### src/rtl/msf_encoder.sv
// MSF transmit encoder: serialises one queued second symbol (marker or A/B
// bit pair) into the strobed on/off carrier sample stream.
module msf_encoder #(
    parameter int CLKS_PER_SAMPLE  = 4,
    parameter int SAMPLES_PER_SLOT = 10
) (
    input  logic       clk_i,
    input  logic       rst_i,
    input  logic       bits_valid_i,
    output logic       bits_ready_o,
    input  logic       bits_is_second_00_i,
    input  logic [1:0] bits_data_i,
    output logic       sample_valid_o,
    output logic       sample_data_o,
    output logic       second_start_o,
    output logic       underrun_o
);

    localparam int DW = (CLKS_PER_SAMPLE > 1) ? $clog2(CLKS_PER_SAMPLE) : 1;
    localparam int SW = (SAMPLES_PER_SLOT > 1) ? $clog2(SAMPLES_PER_SLOT) : 1;

    typedef enum logic [1:0] {
        SYM_IDLE,
        SYM_MARKER,
        SYM_DATA
    } sym_e;

    logic [DW-1:0] div_q, div_d;
    logic [SW-1:0] samp_q, samp_d;
    logic [3:0]    slot_q, slot_d;
    sym_e          cur_q, cur_d;
    logic [1:0]    cur_ab_q, cur_ab_d;
    logic          pend_full_q, pend_full_d;
    logic          pend_mk_q, pend_mk_d;
    logic [1:0]    pend_ab_q, pend_ab_d;
    logic          valid_q, valid_d;
    logic          data_q, data_d;
    logic          ss_q, ss_d;
    logic          ur_q, ur_d;

    logic tick, samp_wrap, load, accept, slot_bit;

    always_comb begin
        tick      = (div_q == DW'(CLKS_PER_SAMPLE - 1));
        samp_wrap = (samp_q == SW'(SAMPLES_PER_SLOT - 1));
        load      = (div_q == '0) && (samp_q == '0) && (slot_q == '0);
        accept    = bits_valid_i && !pend_full_q;

        div_d  = tick ? '0 : div_q + DW'(1);
        samp_d = samp_q;
        slot_d = slot_q;
        if (tick) begin
            samp_d = samp_wrap ? '0 : samp_q + SW'(1);
            if (samp_wrap)
                slot_d = (slot_q == 4'd9) ? 4'd0 : slot_q + 4'd1;
        end

        // Load consumes pending first so a same-cycle handshake refills it
        pend_full_d = pend_full_q;
        pend_mk_d   = pend_mk_q;
        pend_ab_d   = pend_ab_q;
        cur_d       = cur_q;
        cur_ab_d    = cur_ab_q;
        if (load) begin
            pend_full_d = 1'b0;
            if (pend_full_q) begin
                cur_d    = pend_mk_q ? SYM_MARKER : SYM_DATA;
                cur_ab_d = pend_ab_q;
            end else begin
                cur_d    = SYM_IDLE;
                cur_ab_d = 2'b00;
            end
        end
        if (accept) begin
            pend_full_d = 1'b1;
            pend_mk_d   = bits_is_second_00_i;
            pend_ab_d   = bits_data_i;
        end

        slot_bit = 1'b1;
        case (cur_q)
            SYM_MARKER: slot_bit = (slot_q >= 4'd5);
            SYM_DATA: begin
                if (slot_q == 4'd0)
                    slot_bit = 1'b0;
                else if (slot_q == 4'd1)
                    slot_bit = ~cur_ab_q[1];
                else if (slot_q == 4'd2)
                    slot_bit = ~cur_ab_q[0];
            end
            default: slot_bit = 1'b1;
        endcase

        valid_d = tick;
        data_d  = tick ? slot_bit : data_q;
        ss_d    = load;
        ur_d    = load && !pend_full_q;
    end

    always_ff @(posedge clk_i) begin
        if (rst_i) begin
            div_q       <= '0;
            samp_q      <= '0;
            slot_q      <= '0;
            cur_q       <= SYM_IDLE;
            cur_ab_q    <= 2'b00;
            pend_full_q <= 1'b0;
            pend_mk_q   <= 1'b0;
            pend_ab_q   <= 2'b00;
            valid_q     <= 1'b0;
            data_q      <= 1'b1;
            ss_q        <= 1'b0;
            ur_q        <= 1'b0;
        end else begin
            div_q       <= div_d;
            samp_q      <= samp_d;
            slot_q      <= slot_d;
            cur_q       <= cur_d;
            cur_ab_q    <= cur_ab_d;
            pend_full_q <= pend_full_d;
            pend_mk_q   <= pend_mk_d;
            pend_ab_q   <= pend_ab_d;
            valid_q     <= valid_d;
            data_q      <= data_d;
            ss_q        <= ss_d;
            ur_q        <= ur_d;
        end
    end

    assign bits_ready_o   = ~pend_full_q;
    assign sample_valid_o = valid_q;
    assign sample_data_o  = data_q;
    assign second_start_o = ss_q;
    assign underrun_o     = ur_q;

endmodule

### config.mk
export PLATFORM = ihp-sg13g2
export DESIGN_NAME = msf_encoder
export DESIGN_NICKNAME = d
export VERILOG_FILES = /design/src/rtl/msf_encoder.sv
export SDC_FILE = /design/constraint.sdc
export NUM_CORES = 1
export LEC_CHECK = 0
export BUFFER_PORTS_ARGS = -buffer_cell sg13g2_buf_1
export CORE_MARGIN = 20
export CORE_UTILIZATION = 50
export DETAILED_ROUTE_END_ITERATION = 16
export PLACE_DENSITY = 0.71
export RECOVER_POWER = 100
export SETUP_SLACK_MARGIN = 0.2
export SKIP_LAST_GASP = 1
export SYNTH_ARGS = -nofsm -noshare
export SYNTH_HDL_FRONTEND = slang
export SYNTH_SLANG_ARGS = --single-unit
### constraint.sdc
create_clock -name clk_i -period 1.2 [get_ports clk_i]
set_input_delay 0.18 -clock clk_i [delete_from_list [all_inputs] [get_ports clk_i]]
set_output_delay 0.18 -clock clk_i [all_outputs]
set_load 0.01 [all_outputs]
## Word-level counts from Yosys, hierarchy flattened

Cells that the tools add are included.

| cells by class | value |
|---|---|
| $add $sub $neg | 3 |
| magnitude comparators | 1 |
| equal/unequal tests | 7 |
| muxes and demuxes | 11 |
| bitwise logic cells | 3 |
| reduce and logical (&&, ||, !) cells | 11 |

Operators by type and width:

| cell | number |
|---|---|
| adder 4 x 1 -> 4 bit (second input constant) | 2 |
| equality test 4 bit (second input constant) | 2 |
| logical NOT 4 bit | 2 |
| 2-to-1 mux 4 bit | 2 |
| 2-to-1 mux 2 bit | 3 |
| 2-to-1 mux 1 bit | 5 |
| equality test 2 bit (second input constant) | 2 |
| equality test 4 x 1 -> 1 bit (second input constant) | 1 |
| equality test 4 x 2 -> 1 bit (second input constant) | 1 |
| greater-or-equal comparator 4 x 3 -> 1 bit (second input constant) | 1 |
| logical AND 1 bit | 4 |
| inverter 1 bit | 3 |
| adder 2 x 1 -> 2 bit (second input constant) | 1 |
| equality test 2 x 1 -> 1 bit (second input constant) | 1 |
| logical NOT 2 bit | 1 |
| case mux 1 bit (2 select lines) | 1 |
| AND reduction 2 bit | 1 |
| nonzero test 2 bit | 1 |
| OR reduction 2 bit | 1 |
| logical NOT 1 bit | 1 |

| word-level totals | value |
|---|---|
| register bits after elaboration | 22 |
| logic and storage cells | 48 |

## Logic depth before layout (Yosys ltp)

| depth | value |
|---|---|
| word-level depth | 5 |
| gate-level depth with buffers | 6 |
| mapped depth without buffers | 4 |

## Worst setup path after synthesis

OpenSTA, ideal clock, no wires.

| timing path | value |
|---|---|
| kind | register to register |
| start point | reg div_q[0] |
| end point | reg slot_q[3] |
| library setup time | 0.126 ns |
| data arrival time | 0.799 ns |
| path slack | 0.275 ns |
| stages on the path, launching flop included | 5 |
| path buffers | 0 |
| cell sequence | dfrbpq_1 > nand4_1 > nor3_1 > mux2_1 > a21oi_1 |

| between the ends | value |
|---|---|
| word-level cells in the longest chain between the ends | 2 |

Ends and longest elaborated chain:

| what | line | source |
|---|---|---|
| start: declaration | 28 | `logic [DW-1:0] div_q, div_d;` |
| start signal: assignment | 115 | `div_q <= div_d;` |
| equality test 2 bit | 44 | `tick = (div_q == DW'(CLKS_PER_SAMPLE - 1));` |
| AND reduction 2 bit (no source line) | n/a |  |
| end signal: assignment | 117 | `slot_q <= slot_d;` |
| end: declaration | 30 | `logic [3:0] slot_q, slot_d;` |

Every way passes these cells.
A chain may end at the register's enable or synchronous reset.

## Worst setup path in the final report

Ends and elaborated chain as after synthesis.

==> results <==
- The accumulated negative setup slack is 0 ns.
- For this block, the initial DRC count from the detailed router was 29.
- After detailed placement, the total cell area comes to about 2100 µm².
- The multiplexer area fraction after synthesis is 0.00930.
- The number of core rows is 15.
- The post-placement worst setup slack is approximately 0.14 ns.
- The synthesis-to-finish area growth is 14.0%.
- Setup violations remaining at the end of the flow were counted as 0.
- Of the total synthesized cell area, the portion taken by XOR and XNOR cells is 0.0372.
- Measured in cells, the most critical reg-to-reg path has a length of 4.
- Once layout is done, the placed cells without fillers occupy 2220 µm².
- Once detailed placement completed, the half-perimeter wirelength came to ~2100 µm.
- The library cell with the highest instance count after synthesis is sg13g2_dfrbpq_1.
- Once layout is complete, the cells apart from fillers number 154.
- The total power after layout is 1.35 mW.
- The combinational family with the most area after synthesis is simple AND/OR/NAND/NOR gates.
- The clock slew seen by the registers of the worst setup and hold paths is 0.07 ns.
- The category of the worst setup path capture point is a flip-flop.
- The number of clock buffers inserted by TritonCTS is 5.
- The worst supply voltage drop on vdd is approximately 0.0063 V.
- Summed over all layers, the global routing overflow is 0.
- Counting along the longest clock path gives a buffer depth of 2.
- The layout cell share with drive strength beyond 1 is 0.0649.
- The number of distinct standard cells referenced by the synthesized netlist is 25.
- Entering global routing, the biggest net connects 9 pins.
- The post-synthesis cell type with the largest combined area is sg13g2_dfrbpq_1.
- The max-fanout violation count is 0.
- The number of warning messages in the yosys log is 1.
- The top fanout value on the critical path is 7.
- The run finished with clean final reports.
- The initial utilization of the core area, before any placement, comes to 0.556.
- Of the total synthesized cell area, the portion taken by AND, OR, NAND and NOR gates is 0.255.
- The tool flagged a number of max-cap violations equal to 0.
- The most used flip-flop cell after synthesis is sg13g2_dfrbpq_1.
- At the end of the flow the core is filled with cells to 0.633.
- The hold slack is 0.144 ns.
- By area the synthesized netlist is led by sg13g2_dfrbpq_1 (55%), sg13g2_a21oi_1 (6.0%), sg13g2_nor2_1 (5.6%).
- TritonCTS built the clock tree.
- The share of synthesized area in the top cell type comes to 0.553.
- STA puts the critical path data required time at approximately 1.3 ns.
- The type of the setup path with the least slack is reg2reg.
- Across all setup checks in the final design, the least slack found is about 0.19 ns.
- The number of iterations in the first detailed-routing pass is 4.
- The H-tree depth reported by CTS is 2.
- The average detailed-routed wire length per instance is between 15 and 20 µm.
- Clock tree synthesis found a total of 22 sinks.
- The first global-routing pass estimated about 4700 µm of wire.
- The routability congestion estimate is around 0.47.
- Of the synthesized area, sequential elements account for 0.553.
- During I/O placement, the number of pins put on the boundary was 11.
- Counting instances, the worst hold path has a depth of 3.
- Synthesis inferred 22 register bits.
- The headroom to the max-slew limit is 0.907.
- Data on the critical path arrives at its endpoint at roughly 1.1 ns.
- The startpoint type of the worst setup path is a flip-flop.
- The detail-routed via count per cell is roughly 5.4.
- By count the netlist is led by sg13g2_dfrbpq_1 (22), sg13g2_nor2_1 (15), sg13g2_a21oi_1 (13), sg13g2_nand2_1 (11), sg13g2_nand2b_1 (7).
- The die is roughly 100 µm wide.
- Measured along the y axis, the die boundary spans ~100 µm.
- The repair_antennas step left the layout with diodes totalling 0.
- Clock latency on the worst-skew pair, taken at its later pin, is 0.20 ns.
- The tap cell count is 0.
- The die covers 10500 µm².
- The via count of the first global-routing pass is 848.
- The total leakage power is approximately 86 nW.
- Summing over every cut layer, the via total after detailed routing is 824.
- The global-route total usage across every layer is 0.0404.
- For the pin with the worst max-slew slack, the measured transition is approximately 0.23 ns.
- In this run the cell area of the synthesized design comes to 1950 µm².
- Input and output buffers added on the ports amount to 10.
- The number of max-slew violations in the final report is 0.
- The count of placed standard cells including taps is between 100 and 150.
- The type of the most critical hold path is in2reg.
- For this design, the CTS-stage hold fixing added 0 buffers.
- Setup repair after global routing could not meet its margin everywhere.
- The cell count after synthesis is between 100 and 150.
- After detailed routing, the number of remaining DRC violations is 0.
- For this run, the post-layout net count is 160.
- The filler cells instantiated in the layout total 189.
- The count of endpoints failing hold in the final timing report is 0.
- In this run the power density over the cells is slightly above 600 nW/µm².
- The top achievable clock speed is about 1000 MHz.
- In this run the remaining antenna-violating nets after routing total 0.
- The clock root buffer master is sg13g2_buf_2.
- The smallest clock period supported by the final layout is computed as about 1.0 ns.
- The final layout contains routed wiring with a total length of about 2700 µm.
- Dividing the final minimum period by the clock period gives 0.842.
- The clock arrives with between 0.007 and 0.008 ns of skew.
- The per-instance average area after synthesis is approximately 17 µm².
- The initial antenna violation count came to 0.
- The placeable core region is about 3500 µm².
- The fraction of the mapped netlist area in compound gates is 0.0921.
final cells by class:
| cell class | count | area, µm² | area share |
|---|---|---|---|
| Sequential cell | 22 | 1080 | 0.487 |
| Multi-Input combinational cell | 81 | 775 | 0.349 |
| Tie cell | 22 | 160 | 0.0718 |
| Timing Repair Buffer | 17 | 123 | 0.0555 |
| Clock buffer | 5 | 45.4 | 0.0204 |
| Inverter | 5 | 27.2 | 0.0122 |
| Clock inverter | 2 | 10.9 | 0.00490 |
cells by family after synthesis:
logic type,Yosys count
xor gates and xnor gates,5
other,1
muxes,1
and+or+nand+nor,56
DFF,22
AOI/OAI and AO/OA,19
buffers and inverters,11
worst max-delay path, cell delays in order (launching register included):
cell and delay, ns:
sg13g2_dfrbpq_1 0.27, sg13g2_nand4_1 0.19, sg13g2_nor3_2 0.14, sg13g2_mux2_1 0.19
sg13g2_a21oi_1 0.08
state kept, by name, summed over array words and instances (netlist names):
signal          cells
pend_ab_q           2
pend_full_q         1
slot_q              4
cur_ab_q            2
second_start_o      1
sample_valid_o      1
pend_mk_q           1
underrun_o          1
sample_data_o       1
div_q               2
cur_q               2
samp_q              4
cells in the final DEF, fill, tap and decap left out:
master	synthesis	routed
sg13g2_a21oi_1	13	13
sg13g2_a221oi_1	1	1
sg13g2_a22oi_1	1	1
sg13g2_and4_2	1	1
sg13g2_buf_1	2	17
sg13g2_buf_2	2	5
sg13g2_dfrbpq_1	22	20
sg13g2_dfrbpq_2	0	2
sg13g2_inv_1	5	7
sg13g2_mux2_1	1	1
sg13g2_nand2_1	11	11
sg13g2_nand2b_1	7	7
sg13g2_nand3_1	6	6
sg13g2_nand3b_1	2	2
sg13g2_nand4_1	3	3
sg13g2_nor2_1	15	15
sg13g2_nor2b_1	5	5
sg13g2_nor3_1	3	2
sg13g2_nor3_2	0	1
sg13g2_nor4_1	2	2
sg13g2_nor4_2	1	1
sg13g2_o21ai_1	4	4
sg13g2_tiehi	1	22
sg13g2_xnor2_1	4	4
sg13g2_xor2_1	1	1
final timing paths:
check | start | endpoint | slack, ns
setup reg to reg | div_q[0] | slot_q[3] | 0.19
setup / recovery | div_q[0] | slot_q[3] | 0.19
hold reg to reg | cur_ab_q[0] | cur_ab_q[0] | 0.31
hold / removal | bits_is_second_00_i | pend_mk_q | 0.14
power by group:
| part | total [mW] | internal (mW) | switching, mW |
|---|---|---|---|
| Clock | 0.237 | 0.0881 | 0.148 |
| Combinational | 0.0782 | 0.0317 | 0.0465 |
| Sequential | 1.04 | 1.02 | 0.0172 |
| Total | 1.35 | 1.14 | 0.212 |
repair_timing:
action / CTS / global route
pin swaps: 1 / 2
endpoints found under the setup margin: 1 / 9
setup buffers: 1 / 0
resized for setup: 1 / 5
hold endpoints to repair: 0 / 0
gates cloned: 0 / 0
routing by layer:
| layer | vias up | routed length, µm | track usage |
|---|---|---|---|
| Metal3 | 2 | 1180 | 0.0663 |
| Metal4 | 0 | 5 | 0 |
| Metal1 | 461 | - | - |
| Metal5 | - | 0 | 0 |
| Metal2 | 361 | 1480 | 0.0992 |
No activity file was read; power rests on OpenSTA's default activity.
